==> src/rtl/rto_arb_pkg.sv <==
// Shared types and helpers for the RTO event arbiter.
// The round-robin search is written once here and wrapped by rto_rr_picker.
package rto_arb_pkg;

  localparam int RTO_DATA_WIDTH = 72;
  localparam int RR_MAX_REQ     = 8;

  typedef logic [RTO_DATA_WIDTH-1:0] rto_word_t;

  typedef struct packed {
    logic       found;
    logic [2:0] index;
  } rr_pick_t;

  // First set bit of pend at or above ptr, wrapping modulo n (n <= RR_MAX_REQ).
  function automatic rr_pick_t rr_pick(input logic [RR_MAX_REQ-1:0] pend,
                                       input logic [2:0]            ptr,
                                       input int unsigned           n);
    rr_pick_t    r;
    int unsigned k;
    r = '0;
    for (int unsigned s = 0; s < RR_MAX_REQ; s++) begin
      if (s < n && !r.found) begin
        k = ({29'b0, ptr} + s) % n;
        if (pend[k[2:0]]) begin
          r.found = 1'b1;
          r.index = k[2:0];
        end
      end
    end
    return r;
  endfunction

endpackage

==> src/rtl/rto_rr_picker.sv <==
// Combinational round-robin selector: first pending requester at or above
// the pointer, wrapping around NUM_REQ.
module rto_rr_picker
  import rto_arb_pkg::*;
#(
  parameter int NUM_REQ   = 4,
  parameter int IDX_WIDTH = $clog2(NUM_REQ)
) (
  input  logic [NUM_REQ-1:0]   pending,
  input  logic [IDX_WIDTH-1:0] ptr,
  output logic                 found,
  output logic [IDX_WIDTH-1:0] idx
);

  logic [RR_MAX_REQ-1:0] pend_ext;
  logic [2:0]            ptr_ext;
  rr_pick_t              pick;
  logic                  unused_idx_bits;

  // Widen to the helper's fixed width and run the search.
  always_comb begin
    pend_ext                = '0;
    pend_ext[NUM_REQ-1:0]   = pending;
    ptr_ext                 = '0;
    ptr_ext[IDX_WIDTH-1:0]  = ptr;
    pick                    = rr_pick(pend_ext, ptr_ext, NUM_REQ);
    found                   = pick.found;
    idx                     = pick.index[IDX_WIDTH-1:0];
  end

  // Upper index bits are always zero for small NUM_REQ.
  assign unused_idx_bits = ^pick.index;

endmodule

==> src/rtl/rto_event_arbiter.sv <==
// Merges one-cycle timed events from NUM_REQ RTOB cores onto a single
// TTL/GPO controller input. Each requester owns a one-entry pending slot;
// a round-robin grant forwards at most one event per cycle while busy is low.
// Optional: define RTO_EVENT_ARBITER_STATS_EN to add per-requester
// saturating grant counters on output grant_count.
module rto_event_arbiter
  import rto_arb_pkg::*;
#(
  parameter int NUM_REQ    = 4,
  parameter int DATA_WIDTH = RTO_DATA_WIDTH,
  parameter int IDX_WIDTH  = $clog2(NUM_REQ)
) (
  input  logic                          clk,
  input  logic                          reset,
  input  logic [NUM_REQ-1:0]            req_matched,
  input  logic [NUM_REQ*DATA_WIDTH-1:0] req_data,
  input  logic                          busy,
  input  logic                          clear_error,
  output logic                          out_matched,
  output logic [DATA_WIDTH-1:0]         out_data,
  output logic [IDX_WIDTH-1:0]          out_src,
  output logic [NUM_REQ-1:0]            pending,
  output logic [NUM_REQ-1:0]            overflow_error,
  output logic [DATA_WIDTH-1:0]         overflow_data
`ifdef RTO_EVENT_ARBITER_STATS_EN
  ,
  output logic [NUM_REQ*32-1:0]         grant_count
`endif
);

  logic [NUM_REQ-1:0]            pending_q, pending_d;
  logic [NUM_REQ-1:0]            overflow_error_q, overflow_error_d;
  logic [DATA_WIDTH-1:0]         overflow_data_q, overflow_data_d;
  logic                          out_matched_q, out_matched_d;
  logic [DATA_WIDTH-1:0]         out_data_q, out_data_d;
  logic [IDX_WIDTH-1:0]          out_src_q, out_src_d;
  logic [IDX_WIDTH-1:0]          ptr_q, ptr_d;

  logic [NUM_REQ*DATA_WIDTH-1:0] slot_flat;
  logic                          pick_found;
  logic [IDX_WIDTH-1:0]          grant_idx;
  logic                          grant_en;
  logic [NUM_REQ-1:0]            grant_vec;
  logic [NUM_REQ-1:0]            ovf_vec;
  logic [DATA_WIDTH-1:0]         ovf_word;

  rto_rr_picker #(
    .NUM_REQ   (NUM_REQ),
    .IDX_WIDTH (IDX_WIDTH)
  ) u_picker (
    .pending (pending_q),
    .ptr     (ptr_q),
    .found   (pick_found),
    .idx     (grant_idx)
  );

  assign grant_en = pick_found && !busy;

  // One-hot view of this cycle's grant.
  always_comb begin
    grant_vec = '0;
    if (grant_en) grant_vec[grant_idx] = 1'b1;
  end

  // A slot can take a new word when empty or when its old word leaves this cycle.
  for (genvar gi = 0; gi < NUM_REQ; gi++) begin : g_slot
    logic [DATA_WIDTH-1:0] slot_q;

    // Capture the requester's word into its pending slot.
    always_ff @(posedge clk) begin
      if (reset) begin
        slot_q <= '0;
      end else if (req_matched[gi] && (!pending_q[gi] || grant_vec[gi])) begin
        slot_q <= req_data[gi*DATA_WIDTH +: DATA_WIDTH];
      end
    end

    assign slot_flat[gi*DATA_WIDTH +: DATA_WIDTH] = slot_q;
  end

  // Output word, source index, pending set and rr pointer next state.
  always_comb begin
    out_matched_d = grant_en;
    out_src_d     = out_src_q;
    out_data_d    = out_data_q;
    ptr_d         = ptr_q;
    if (grant_en) begin
      out_src_d = grant_idx;
      for (int i = 0; i < NUM_REQ; i++) begin
        if (grant_idx == IDX_WIDTH'(i)) out_data_d = slot_flat[i*DATA_WIDTH +: DATA_WIDTH];
      end
      ptr_d = (grant_idx == IDX_WIDTH'(NUM_REQ - 1)) ? '0 : grant_idx + IDX_WIDTH'(1);
    end
    // A granted slot that is refilled in the same cycle stays pending.
    pending_d = (pending_q & ~grant_vec) | req_matched;
  end

  // Overflow detection: a new event hits a full slot that is not leaving.
  always_comb begin
    ovf_vec  = req_matched & pending_q & ~grant_vec;
    ovf_word = '0;
    // Lowest overflowing requester supplies the captured word.
    for (int i = NUM_REQ - 1; i >= 0; i--) begin
      if (ovf_vec[i]) ovf_word = req_data[i*DATA_WIDTH +: DATA_WIDTH];
    end
    overflow_error_d = (clear_error ? '0 : overflow_error_q) | ovf_vec;
    overflow_data_d  = clear_error ? '0 : overflow_data_q;
    // Keep only the first dropped word; a clear in the same cycle lets the new one in.
    if (|ovf_vec && (clear_error || !(|overflow_error_q))) overflow_data_d = ovf_word;
  end

  // State and output registers.
  always_ff @(posedge clk) begin
    if (reset) begin
      pending_q        <= '0;
      overflow_error_q <= '0;
      overflow_data_q  <= '0;
      out_matched_q    <= 1'b0;
      out_data_q       <= '0;
      out_src_q        <= '0;
      ptr_q            <= '0;
    end else begin
      pending_q        <= pending_d;
      overflow_error_q <= overflow_error_d;
      overflow_data_q  <= overflow_data_d;
      out_matched_q    <= out_matched_d;
      out_data_q       <= out_data_d;
      out_src_q        <= out_src_d;
      ptr_q            <= ptr_d;
    end
  end

  assign out_matched    = out_matched_q;
  assign out_data       = out_data_q;
  assign out_src        = out_src_q;
  assign pending        = pending_q;
  assign overflow_error = overflow_error_q;
  assign overflow_data  = overflow_data_q;

`ifdef RTO_EVENT_ARBITER_STATS_EN
  for (genvar gi = 0; gi < NUM_REQ; gi++) begin : g_stats
    logic [31:0] cnt_q;

    // Saturating per-requester grant counter.
    always_ff @(posedge clk) begin
      if (reset || clear_error) begin
        cnt_q <= '0;
      end else if (grant_vec[gi] && cnt_q != 32'hFFFF_FFFF) begin
        cnt_q <= cnt_q + 32'd1;
      end
    end

    assign grant_count[gi*32 +: 32] = cnt_q;
  end
`endif

endmodule

==> config.mk <==
export PLATFORM = ihp-sg13g2
export DESIGN_NAME = rto_event_arbiter
export DESIGN_NICKNAME = d
export VERILOG_FILES = /design/src/rtl/rto_arb_pkg.sv /design/src/rtl/rto_rr_picker.sv /design/src/rtl/rto_event_arbiter.sv
export SDC_FILE = /design/constraint.sdc
export NUM_CORES = 1
export LEC_CHECK = 0
export ABC_AREA = 1
export BUFFER_PORTS_ARGS = -buffer_cell sg13g2_buf_1
export CAP_MARGIN = 20
export CORE_UTILIZATION = 51
export DETAILED_ROUTE_END_ITERATION = 16
export PLACE_DENSITY = 0.78
export REMOVE_ABC_BUFFERS = 1
export SYNTH_ARGS = -nofsm -noshare
export SYNTH_HDL_FRONTEND = slang
export SYNTH_SLANG_ARGS = --single-unit
==> constraint.sdc <==
create_clock -name clk -period 1.8 [get_ports clk]
set_input_delay 0 -clock clk [delete_from_list [all_inputs] [get_ports clk]]
set_output_delay 0 -clock clk [all_outputs]
set_load 0.02 [all_outputs]
---- Word level (Yosys, flattened, before mapping) ----
Cells that the tools add are included.
word-level totals
  logic and storage cells ................. 84
  output and inout port bits .............. 155
  register bits ........................... 445
  input bits .............................. 296
operators by class
  equality and inequality tests ........... 3
  $add $sub $neg .......................... 4
  reduce and logical (&&, ||, !) cells .... 24
  magnitude comparators ................... 6
  mux-type cells .......................... 30
  bitwise logic cells ..................... 6
operators with widths
  kind                 count
  $mux 72              10
  $mux 4               9
  $lt 2x4->1 const B   4
  $and 4x4->4          3
  $bmux 1 s2           4
  $or 4x4->4           2
  $reduce_or 4->1      2
  $logic_and 1x1->1    7
  $logic_not 1->1      6
  $logic_or 1x1->1     5
  $mux 1               5
  $add 2x1->2 const B  2
  $add 2x2->2 const B  2
  $eq 2x2->1 const B   2
  $not 4->4            1
  $reduce_bool 4->1    1
  $lt 2x3->1 const B   1
  $demux 1 s2          1
  $eq 2x1->1 const B   1
  $ge 2x1->1 const B   1
  $logic_not 2->1      1
  $mux 2               1
  $reduce_and 2->1     1
  $reduce_bool 2->1    1

---- Longest topological paths before layout ----
Gate-level depths: netlist (run 1).
  word-level depth ........................ 21
  mapped depth ............................ 23

---- Modules after synthesis ----
Synthesis (run 1) repeated with hierarchy kept, for this count alone.
unflattened totals
  cells, all modules ...................... 2,910
  area total of the unflattened synthesis .. 43,411.8 sq um
modules (own cells, without submodules)
  module             cells each  area each (sq um)  seq. area each (sq um)  instances
  rto_event_arbiter  2,869       43,054.4           21,800.0                1
  rto_rr_picker      41          357.4              0.0                     1

---- Worst setup path after synthesis (run 1) ----
OpenSTA, ideal clock, no wires.
  path kind ............................... reg2reg
  start ................................... reg pending_q[0], in the netlist pending[0]
  end ..................................... reg overflow_data_q[69], in the netlist overflow_data[69]
  buffers on the path ..................... 6
  slack ................................... 0.000 ns
  stages on the path, launching flop included .. 23
  required time ........................... 1.674 ns
  clock period less this slack ............ 1.800 ns
  data arrival time ....................... 1.674 ns
  library setup time ...................... 0.126 ns
  cells stage by stage .................... dfrbpq_1 buf_4 inv_1 nor2_2 nor2_2 nor2_1 inv_1 a21oi_1 nand2_2 buf_8 nand3_1 nor2b_2 buf_8 nor3_2 buf_8 inv_2 nand2_2 nor2_1 buf_4 buf_4 nor3_1 nand2_1 a21oi_1
on the way
  longest elaborated chain between the ends .. 21
  elaborated cells between the ends (all ways) .. 33
  classes of those cells .................. order compare: 2; mux: 23; bitwise: 3; reduce/logical: 5
RTL lines
  element                                                         line                      RTL
  start, declared                                                 rto_event_arbiter.sv:31   logic [NUM_REQ-1:0] pending_q, pending_d;
  start signal, assigned                                          rto_event_arbiter.sv:123  pending_q <= pending_d;
  $bmux 1 s2                                                      rto_arb_pkg.sv:25         if (pend[k[2:0]]) begin
  $mux 1 (implied by the code)                                    rto_arb_pkg.sv:25
  $mux 4 (2 in a row)                                             rto_arb_pkg.sv:25
  $mux 4                                                          rto_arb_pkg.sv:23         if (s < n && !r.found) begin
  $mux 4                                                          rto_arb_pkg.sv:25
  $mux 4                                                          rto_arb_pkg.sv:23
  $mux 4                                                          rto_arb_pkg.sv:25
  $mux 4                                                          rto_arb_pkg.sv:23
  $lt 2x3->1 (implied by the code) or $ge 2x1->1 (tied branches)  rto_event_arbiter.sv:62   if (grant_en) grant_vec[grant_idx] = 1'b1;
  $logic_and 1x1->1 (implied by the code)                         rto_event_arbiter.sv:62
  $mux 1 (implied by the code)                                    rto_event_arbiter.sv:62
  $demux 1 s2                                                     rto_event_arbiter.sv:62
  $mux 4                                                          rto_event_arbiter.sv:62
  $not 4->4                                                       rto_event_arbiter.sv:100  ovf_vec = req_matched & pending_q & ~grant_vec;
  $and 4x4->4 *                                                   rto_event_arbiter.sv:100
  $mux 72 (4 in a row)                                            rto_event_arbiter.sv:104  if (ovf_vec[i]) ovf_word = req_data[i*DATA_WIDTH +: DATA_WIDTH];
  $mux 72                                                         rto_event_arbiter.sv:109  if (|ovf_vec && (clear_error || !(|overflow_error_q))) overflow_data_d = ovf_word;
  end signal, assigned                                            rto_event_arbiter.sv:125  overflow_data_q <= overflow_data_d;
  end, declared                                                   rto_event_arbiter.sv:33   logic [DATA_WIDTH-1:0] overflow_data_q, overflow_data_d;
Mark *: on every way between the ends. The rest lies on a longest branch, timed or not. The select of a mux whose other input is x is not followed.
A chain may end at the register's enable or synchronous reset.

---- Worst setup path in the final report (run 1) ----
  start ................................... reg ptr_q[0]
  end ..................................... reg overflow_data_q[70], in the netlist overflow_data[70]
on the way
  longest elaborated chain between the ends .. 21
  elaborated cells between the ends (all ways) .. 35
  classes of those cells .................. add/sub: 3; order compare: 2; mux: 23; bitwise: 2; reduce/logical: 5
RTL lines
  element                                                 line                                  RTL
  start, declared                                         rto_event_arbiter.sv:37               logic [IDX_WIDTH-1:0] ptr_q, ptr_d;
  start signal, assigned                                  rto_event_arbiter.sv:129              ptr_q <= ptr_d;
  $add 2x1->2 or $bmux 1 s2 (tied branches)               rto_arb_pkg.sv:24, rto_arb_pkg.sv:25
  $bmux 1 s2 or $mux 1 (tied branches)                    rto_arb_pkg.sv:25
  $mux 1 (implied by the code) or $mux 4 (tied branches)  rto_arb_pkg.sv:25
  $mux 4                                                  rto_arb_pkg.sv:25
  $mux 4                                                  rto_arb_pkg.sv:23
  $mux 4                                                  rto_arb_pkg.sv:25
  $mux 4                                                  rto_arb_pkg.sv:23
  $mux 4                                                  rto_arb_pkg.sv:25
  [... 2 more ...]                                        --
  $logic_and 1x1->1 (implied by the code)                 rto_event_arbiter.sv:62
  $mux 1 (implied by the code)                            rto_event_arbiter.sv:62
  $demux 1 s2                                             rto_event_arbiter.sv:62
  $mux 4 *                                                rto_event_arbiter.sv:62
  $not 4->4 *                                             rto_event_arbiter.sv:100
  $and 4x4->4 *                                           rto_event_arbiter.sv:100
  $mux 72 (4 in a row)                                    rto_event_arbiter.sv:104
  $mux 72                                                 rto_event_arbiter.sv:109
Marked as above.

==> flow_summary.ini, run 1 <==
[detailed_routing]
wl_per_cell_um = 30.6
routed_wl_um = 134000
drt.antenna.violating_nets = 0
num_vias = 26700
drc = 0
drtIter0Drc = 2208
avgViaCountPerCell = 6.09
first_pass_iters = 7

[min_path]
hold_depth = 7
hold_class = in -> reg
min_to = out_src[1]
hold_start = busy

[worst_setup_path]
cp_max_fo = 8
path_class = reg -> reg
rr_startpoint = ptr_q[0]
worstRegToRegCells = 21
cp_common_cell = nand2_2
crit_start = ptr_q[0]
path_cells = buf_8 -> xnor2_1 -> nand2_2 -> nand2_2 -> o21ai_1 -> buf_2 -> nand2_2 -> buf_1 -> nand2_2 -> nand3_1 -> buf_4 -> buf_8 -> inv_4 -> buf_8 -> buf_8 -> nand2_1 -> nand2_1 -> nand2_1 -> nand2_2 -> nand2_2 -> a21oi_2
critPathLaunchType = flip-flop
end_kind = flip-flop
required_ps = 1960
slowest_delay_ps = 190
r2r_setup_slack_ps = -380
cp.arrival_ps = 2340
crit_path_top_delay_cell = dfrbpq_2
rr_endpoint = overflow_data[70]

[final_layout]
drive_above_1_share_pct = 11.7
multiInputGateArea_sq_mm = 0.0167
num-fill-cells = 3208
area_delta_synth_final_pct = 47.6
nets = 4687
diodes = 0
register_area_sq_mm = 0.0218
final_area_sq_mm = 0.0621

[run]
cap_violations = 0

[global_routing]
grt_max_degree = 9
grt_pass1_vias = 25800
grt_antenna_before_repair = 0
grt_pass1_wl_um = 196000
gr-total-overflow = 0
grt_use_total_pct = 16.3

[floorplanning]
coreArea_sq_mm = 0.0812
die_w_um = 322
taps = 0
pin_count = 451
rows = 75
dieArea_sq_mm = 0.104
die_h_um = 322
initial_core_util_pct = 51.8

[synthesis]
synth.top_cells.by_area = dfrbpq_1 (52%), a21oi_1 (10%), o21ai_1 (8.3%)
synth_area_sq_mm = 0.0421
synth_compound_area_share_pct = 22.0
synth_comb_area_leader = compound AO/OA/AOI/OAI gates
synthMuxAreaShare_pct = 0
yosys.area.top_type_share_pct = 51.8
synth_xor_area_share_pct = 0.0690
synthCells = 2844
ys_seq_elements = 445
yosys_warnings = 1
yosysUniqueCellTypes = 27
avgSynthCellArea_sq_um = 14.8
yosysTopAreaCell = dfrbpq_1
yosysSeqAreaShare_pct = 51.8
yosys.area_share.simple_pct = 16.2

[timing]
period_share_pct = 121
slew-limit-headroom_pct = 86.2
fmax_mhz = 459
drv_fanout = 0
finalSetupViolations = 416
fin_skew_ps = 10.9
worstMarginPinSlew_ps = 345
rsz0062_at_grt = true
worst_slack_ps = -381
finalMaxSlewViolations = 0
min_period_ps = 2180
hold_viol_final = 0
hold_slack_ps = 111

[status]
violations = negative setup slack
outcome = finished with violations

[placement]
port_buffers = 450
gp_congestion = 0.577
hpwlAfterDp_um = 92300
place_area_sq_mm = 0.0522

[clocking]
htreeDepth = 3
clock_latency_ps = 290
cts_buffers = 65
cts_sinks = 445
cts_buffer_depth = 3
cts_tree = done
path_clk_slew_ps = 30
cts_root_buf = buf_16

[power_and_ir_drop]
power_density_mw_per_mm2 = 583
ir_drop_v = 0.0131
p_leak_nw = 1760
==> what timing repair did <==
action	CTS	global route
setup endpoints to repair	324	434
hold endpoints to repair	347	0
hold buffers	293	0
resized for setup	155	126
pin swaps	65	30
setup buffers	51	18
==> worst max path at each step <==
stage | cells after the start | to
after floorplan | 12 | overflow_data[0]
after global placement | 21 | overflow_data[7]
after detailed placement | 20 | overflow_data[46]
after CTS | 19 | overflow_data[52]
after global routing | 17 | overflow_data[22]
final | 21 | overflow_data[70]
==> per-stage QoR <==
stage / power (mW) / setup TNS, ps / utilization (%) / setup slack (ps) / std cells
final: 36.2 / -58890 / 76.5 / -381 / 4390
after global routing: 37.5 / -102940 / 76.5 / -509 / 4390
after CTS: 35.4 / -18430 / 75.5 / -185 / 4386
after detailed placement: 25.6 / -28990 / 64.2 / -273 / 3986
after global placement: 25.4 / -16070 / 64.2 / -186 / 3986
after floorplan: 21.6 / -1254190 / - / -3850 / 3027
==> sequential cells by signal (all words and copies together), names as in the netlist <==
signal	flops
overflow_data	72
out_src	2
g_slot.slot_q	288
ptr_q	2
out_matched	1
overflow_error	4
out_data	72
pending	4
==> cell usage in the layout (no fill, tap or decap), drive strengths merged <==
cell	n
dlygate4sd3	293
o21ai	386
inv	310
buf	1070
a21oi	469
xor2	1
nand2	477
dfrbpq	445
nand4	2
nor2	141
xnor2	1
a221oi	104
tiehi	445
nor3	93
nor2b	4
nand3	149
==> cells in the mapped netlist, drive strengths merged <==
cell type and instances:
a21oi 469, a221oi 104, buf 261, dfrbpq 445, inv 310, nand2 477, nand3 149, nand4 2
nor2 141, nor2b 4, nor3 93, o21ai 386, tiehi 1, xnor2 1, xor2 1
==> power breakdown <==
part	internal, mW	switching (mW)
clock	5.29	2.96
combinational	5.06	6.57
sequential	15.7	0.648
==> cell families (layout without fill, tap and decap cells) <==
logic type / after synthesis / after routing
xor+xnor: 2 / 2
flops: 445 / 445
compound gates: 959 / 959
simple gates: 866 / 866
other cells: 1 / 445
buf+inv: 571 / 1673
==> final cells by class <==
cell class                 count  area share (%)
inverter                     310            2.79
sequential                   445            35.1
tie                          445            5.20
clock buffer                  66            4.78
multi-input combinational   1827            26.8
timing repair buffer        1297            25.3
==> per-layer routing <==
metal	wire (um)	part of all wire (%)	GRT usage, %
Metal5	203	0.15	0
Metal4	15400	11	2.70
Metal3	54600	41	23.9
Metal2	64100	48	40.3
==> worst max-delay path: cells and delay by family (launching register included) <==
kind	cells	cell delay, ps
AND/OR/NAND/NOR	10	740
XOR/XNOR	1	140
flip-flops	1	190
AO/OA/AOI/OAI	2	240
buffers and inverters	8	730
Power figures use the tool's default switching activity.
==> inputs of run 2 (changes only) <==
- CELL_PAD_IN_SITES_DETAIL_PLACEMENT: default -> 1
- CELL_PAD_IN_SITES_GLOBAL_PLACEMENT: default -> 2
- CORE_UTILIZATION: 51 -> 33
- GPL_ROUTABILITY_DRIVEN: default -> 0
- PLACE_DENSITY: 0.78 -> default
- PLACE_DENSITY_LB_ADDON: default -> 0.1
- SLEW_MARGIN: default -> 20
==> run 2 against run 1 <==
Effect of this change: the run still ends with negative setup slack unresolved; maximum frequency decreased by 4.6%; worst hold slack gained 66 ps; sequential power is essentially flat; final cell count is 0.25% lower; power rose by 1.4%; sequential share of layout area decreased by 0.68 points; global-route usage fell by 4.4 points; clock power increased by 2%; clock-buffer cell count stayed put; register-to-register slack got worse by 110 ps; final area rose by 2.0%; utilization shrank 26 points; critical path type unchanged; largest cell class unchanged; largest power group unchanged.
==> flow_summary.ini, run 2 (same netlist as run 1, synthesis figures left out) <==
[power_and_ir_drop]
switching_share_pct = 28.5
power_density_mw_per_mm2 = 579
clock_power_share_pct = 22.8
seq_power_share_pct = 44.6
p_sw_mw = 10.5
p_leak_nw = 4040
finalPower_mw = 36.7
cellInternalPower_mw = 26.2
ir_drop_v = 0.0147
combPwrFrac_pct = 32.6

[detailed_routing]
num_vias = 24300
avgViaCountPerCell = 5.55
drtIter0Drc = 1259
wl_per_cell_um = 32.8
first_pass_iters = 7
routed_wl_um = 144000
drt.antenna.violating_nets = 0
drc = 0

[worst_setup_path]
path_class = reg -> reg
cp.depth = 22
rr_startpoint = ptr_q[0]
critPathBufInv = 10
critPathLaunchType = flip-flop
rr_endpoint = overflow_data[9]
r2r_setup_slack_ps = -490
cp_max_fo = 7
cp.arrival_ps = 2450
path_cells = buf_8 -> inv_8 -> nand2_2 -> buf_2 -> a21oi_2 -> nor2_1 -> a21oi_2 -> nand2_2 -> nand2_2 -> buf_1 -> nand2_2 -> nand3_1 -> buf_8 -> nand2_2 -> o21ai_1 -> buf_1 -> buf_2 -> buf_8 -> buf_8 -> buf_8 -> nand3_1 -> a21oi_2
end_kind = flip-flop
slowest_delay_ps = 190
required_ps = 1960
critPathTopFamily = buffers and inverters
worstRegToRegCells = 22
crit_path_top_delay_cell = dfrbpq_2

[timing]
period_share_pct = 127
hold_viol_final = 0
fmax_mhz = 437
min_period_ps = 2290
finalMaxSlewViolations = 0
slew-limit-headroom_pct = 86.8
drv_fanout = 0
rsz0062_at_grt = true
fin_skew_ps = 7.68
finalSetupViolations = 430
worst_slack_ps = -486
worstMarginPinSlew_ps = 331

[final_layout]
layout_common_cells = buf_1 (662), tiehi (445), dfrbpq_1 (444), a21oi_1 (441), nand2_1 (411)
regMostFlops = g_slot.slot_q
diodes = 0
num-fill-cells = 8706
area_delta_synth_final_pct = 50.5
nets = 4676
drive_above_1_share_pct = 12.1
largest_reg_flops = 288
final_common_cell = buf_1

[floorplanning]
initial_core_util_pct = 33.2
pin_count = 451
die_w_um = 392
rows = 94
coreArea_sq_mm = 0.127
taps = 0
die_h_um = 392
dieArea_sq_mm = 0.154

[status]
outcome = finished with violations
violations = negative setup slack

[placement]
pre_cts_slack_ps = -977
hpwlAfterDp_um = 115000
port_buffers = 450

[clocking]
cts_root_buf = buf_16
cts_sinks = 445
cts_buffer_depth = 3
cts_buffers = 65
path_clk_slew_ps = 30
clock_latency_ps = 300
cts_tree = done
htreeDepth = 3

[min_path]
hold_class = in -> reg
hold_start = busy
hold_depth = 7
min_to = out_src[1]

[global_routing]
grt_use_total_pct = 11.8
grt_max_degree = 9
gr-total-overflow = 0
grt_pass1_vias = 26000
grt_pass1_wl_um = 208000
grt_antenna_before_repair = 0

[run]
cap_violations = 0
[run 2: cell types whose count changed in the layout (fill, tap and decap cells not counted), sizes merged]
cell  change
buf      -11
[run 2: tightest hold or removal path, delay by kind of cell]
kind / cells / cell delay (ps)
buffers and inverters: 3 / 240
AOI/OAI and AO/OA: 2 / 130
and+or+nand+nor: 2 / 80
[run 2: area by class of cell]
| cell class | count | area [sq um] | area share, % |
|---|---|---|---|
| Multi-Input combinational cell | 1827 | 16600 | 26.2 |
| Sequential cell | 445 | 21800 | 34.4 |
| Clock buffer | 66 | 2970 | 4.69 |
| Inverter | 310 | 1730 | 2.74 |
| Timing Repair Buffer | 1286 | 17000 | 26.9 |
| Tie cell | 445 | 3230 | 5.10 |
[run 2: worst max-delay path by stage]
stage / end / from
after floorplan: overflow_data[0] / ptr_q[0]
after global placement: overflow_data[1] / ptr_q[0]
after detailed placement: overflow_data[71] / ptr_q[0]
after CTS: overflow_data[1] / ptr_q[0]
after global routing: overflow_data[8] / pending[2]
final: overflow_data[9] / ptr_q[0]
[run 2: timing repair]
item	in CTS	in global routing
hold endpoints to repair	350	0
setup buffers	36	41
hold buffers	293	0
gates resized for setup	92	247
setup endpoints to repair	433	437
pin swaps	32	92
[run 2: power groups by stage]
stage                     Sequential (mW)  Clock [mW]  Combinational, mW
final                                16.4        8.38               12.0
after global routing                 16.5        8.81               13.0
after CTS                            16.4        8.45               10.9
after detailed placement             16.5           0               9.97
after global placement               16.5           0               9.79
after floorplan                      17.2           0               4.44
[run 2: through the flow]
step	instances	util [%]	setup TNS [ps]	area, sq um	hold slack (ps)
after CTS	4348	48.1	-57810	60900	107
after global routing	4379	50.0	-138260	63400	152
after detailed placement	3968	41.4	-114570	52500	224
final	4379	50.0	-81920	63400	176
after global placement	3964	41.4	-36060	52400	225
after floorplan	3027	-	-1254190	42900	52.7
[run 2: layer usage]
layer	vias to the layer above	wire length [um]	GRT usage [%]
Metal4	2	2220	0.0382
Metal3	353	64400	19.3
Metal5	-	36	0
Metal2	11400	77100	28.8
Metal1	12600	-	-
==> inputs of run 3 (changes only) <==
- CORE_UTILIZATION: 33 -> 36
- clock period: 1.8 -> 2.3 ns (I/O delays scaled with it)
==> run 3 against run 2 <==
Effect of this change: the flow now finishes without violations; non-clock buffer count decreased by 98; worst hold slack got worse by 130 ps; maximum frequency increased by 5.1%; global-route usage increased by 0.69 points; sequential share of layout area increased by 3.1 points; utilization increased by 0.13 points; sequential cell count unchanged; first-iteration DRC count decreased by 9.9%; critical endpoint is now overflow_data[1]; largest power group unchanged.
==> flow_summary.ini, run 3 (same netlist as run 1, synthesis figures left out) <==
[global_routing]
grt_max_degree = 9
grt_pass1_vias = 25700
grt_pass1_wl_um = 204000
grt_use_total_pct = 12.5
gr-total-overflow = 0
grt_antenna_before_repair = 0

[worst_setup_path]
end_kind = flip-flop
rr_endpoint = overflow_data[1]
cp_max_fo = 8
worstRegToRegCells = 19
required_ps = 2470
r2r_setup_slack_ps = 120
cp.arrival_ps = 2340
rr_startpoint = ptr_q[0]
critPathLaunchType = flip-flop
path_class = reg -> reg

[clocking]
cts_sinks = 445
cts_root_buf = buf_16
htreeDepth = 3
cts_buffers = 65
clock_latency_ps = 300
cts_tree = done
path_clk_slew_ps = 30
cts_buffer_depth = 3

[timing]
min_period_ps = 2180
fin_skew_ps = 8.53
fmax_mhz = 460
timing.setup.tns_ps = 0
slew-limit-headroom_pct = 85.8
rsz0062_at_grt = true
finalMaxSlewViolations = 0
finalSetupViolations = 0
worst_slack_ps = 125
drv_fanout = 0
hold_viol_final = 0
period_share_pct = 94.6
hold_slack_ps = 43.0
worstMarginPinSlew_ps = 355

[final_layout]
final_common_cell = buf_1
layout_common_cells = buf_1 (744), a21oi_1 (466), nand2_1 (464), tiehi (445), dfrbpq_1 (443)
post-route-util_pct = 50.1
fin_cells = 4281
drive_above_1_share_pct = 5.93
final_area_sq_mm = 0.0582
area_delta_synth_final_pct = 38.3
diodes = 0
largest_reg_flops = 288
nets = 4578
regMostFlops = g_slot.slot_q

[detailed_routing]
drtIter0Drc = 1134
first_pass_iters = 4
routed_wl_um = 140000
drc = 0
wl_per_cell_um = 32.7
avgViaCountPerCell = 5.60
drt.antenna.violating_nets = 0
num_vias = 24000

[placement]
hpwlAfterDp_um = 112000
pre_cts_slack_ps = -324
port_buffers = 450
place_inst = 3912
place_area_sq_mm = 0.0502

[floorplanning]
taps = 0
dieArea_sq_mm = 0.142
initial_core_util_pct = 36.3
coreArea_sq_mm = 0.116
pin_count = 451
die_w_um = 377
die_h_um = 377
rows = 90

[power_and_ir_drop]
power_density_mw_per_mm2 = 458
finalPower_mw = 26.7
ir_drop_v = 0.0112
p_leak_nw = 3570

[status]
outcome = completed

[min_path]
hold_class = in -> reg
min_to = g_slot[1].slot_q[16]
hold_depth = 3
hold_start = req_data[88]

[run]
cap_violations = 0
## run 3: changes by cell type in the layout (fill, tap and decap cells not counted), moves of 25 or more
cell / previous run / this run
nand2_1: 411 / 464
a21oi_1: 441 / 466
buf_8: 133 / 38
buf_16: 127 / 68
nand2_2: 66 / 13
buf_1: 662 / 744
a21oi_2: 28 / 3
## run 3: what timing repair did
action / CTS / global route
endpoints found under the setup margin: 84 / 154
gates cloned: 0 / 0
hold endpoints to repair: 351 / 0
gates resized for setup: 21 / 38
hold buffers: 290 / 0
setup buffers: 5 / 9
pin swaps: 2 / 16
## run 3: cell type report
class	count	area (sq um)
multi-input cells	1827	16100
flip-flops and latches	445	21800
tie cells	445	3230
clock buffers	66	2970
inverters	310	1710
repair buffers	1188	12400
fillers	8186	57900
## run 3: layer usage
| metal | part of all wire [%] | wire (um) | track usage, % | vias to the layer above |
|---|---|---|---|---|
| Metal4 | 2.2 | 3080 | 0.233 | 6 |
| Metal2 | 51 | 72000 | 29.5 | 11200 |
| Metal3 | 46 | 65000 | 21.1 | 403 |
| Metal1 | - | - | - | 12400 |
| Metal5 | 0.059 | 83 | 0 | - |
## run 3: how the worst max path moves through the flow
| stage | startpoint | endpoint | slack, ps | cells past startpoint |
|---|---|---|---|---|
| floorplan | ptr_q[0] | overflow_data[0] | -3350 | 12 |
| global placement | ptr_q[0] | overflow_data[45] | -120 | 20 |
| detailed placement | ptr_q[0] | overflow_data[48] | -320 | 21 |
| CTS | ptr_q[0] | out_data[39] | 3 | 12 |
| global route | ptr_q[0] | overflow_data[12] | -50 | 22 |
| finish | ptr_q[0] | overflow_data[1] | 120 | 19 |
## run 3: worst max-delay path, stage by stage (launching register included)
cell and delay [ps]:
dfrbpq_2 200, buf_8 100, inv_8 30, nand2_2 40, nand2_2 90, nor2_2 110, nor2b_2 150, a21oi_2 80
buf_2 130, nor2b_2 120, nor3_2 150, inv_2 100, nand2_2 60, nor2_2 50, buf_8 80, buf_2 120
buf_2 140, nor3_1 110, nand2_1 90, a21oi_1 70
## run 3: report_power, final
group	internal (mW)	total, mW	switching, mW
Combinational	2.50	7.32	4.82
Clock	4.14	6.56	2.42
Sequential	12.3	12.8	0.518
Total	18.9	26.7	7.76
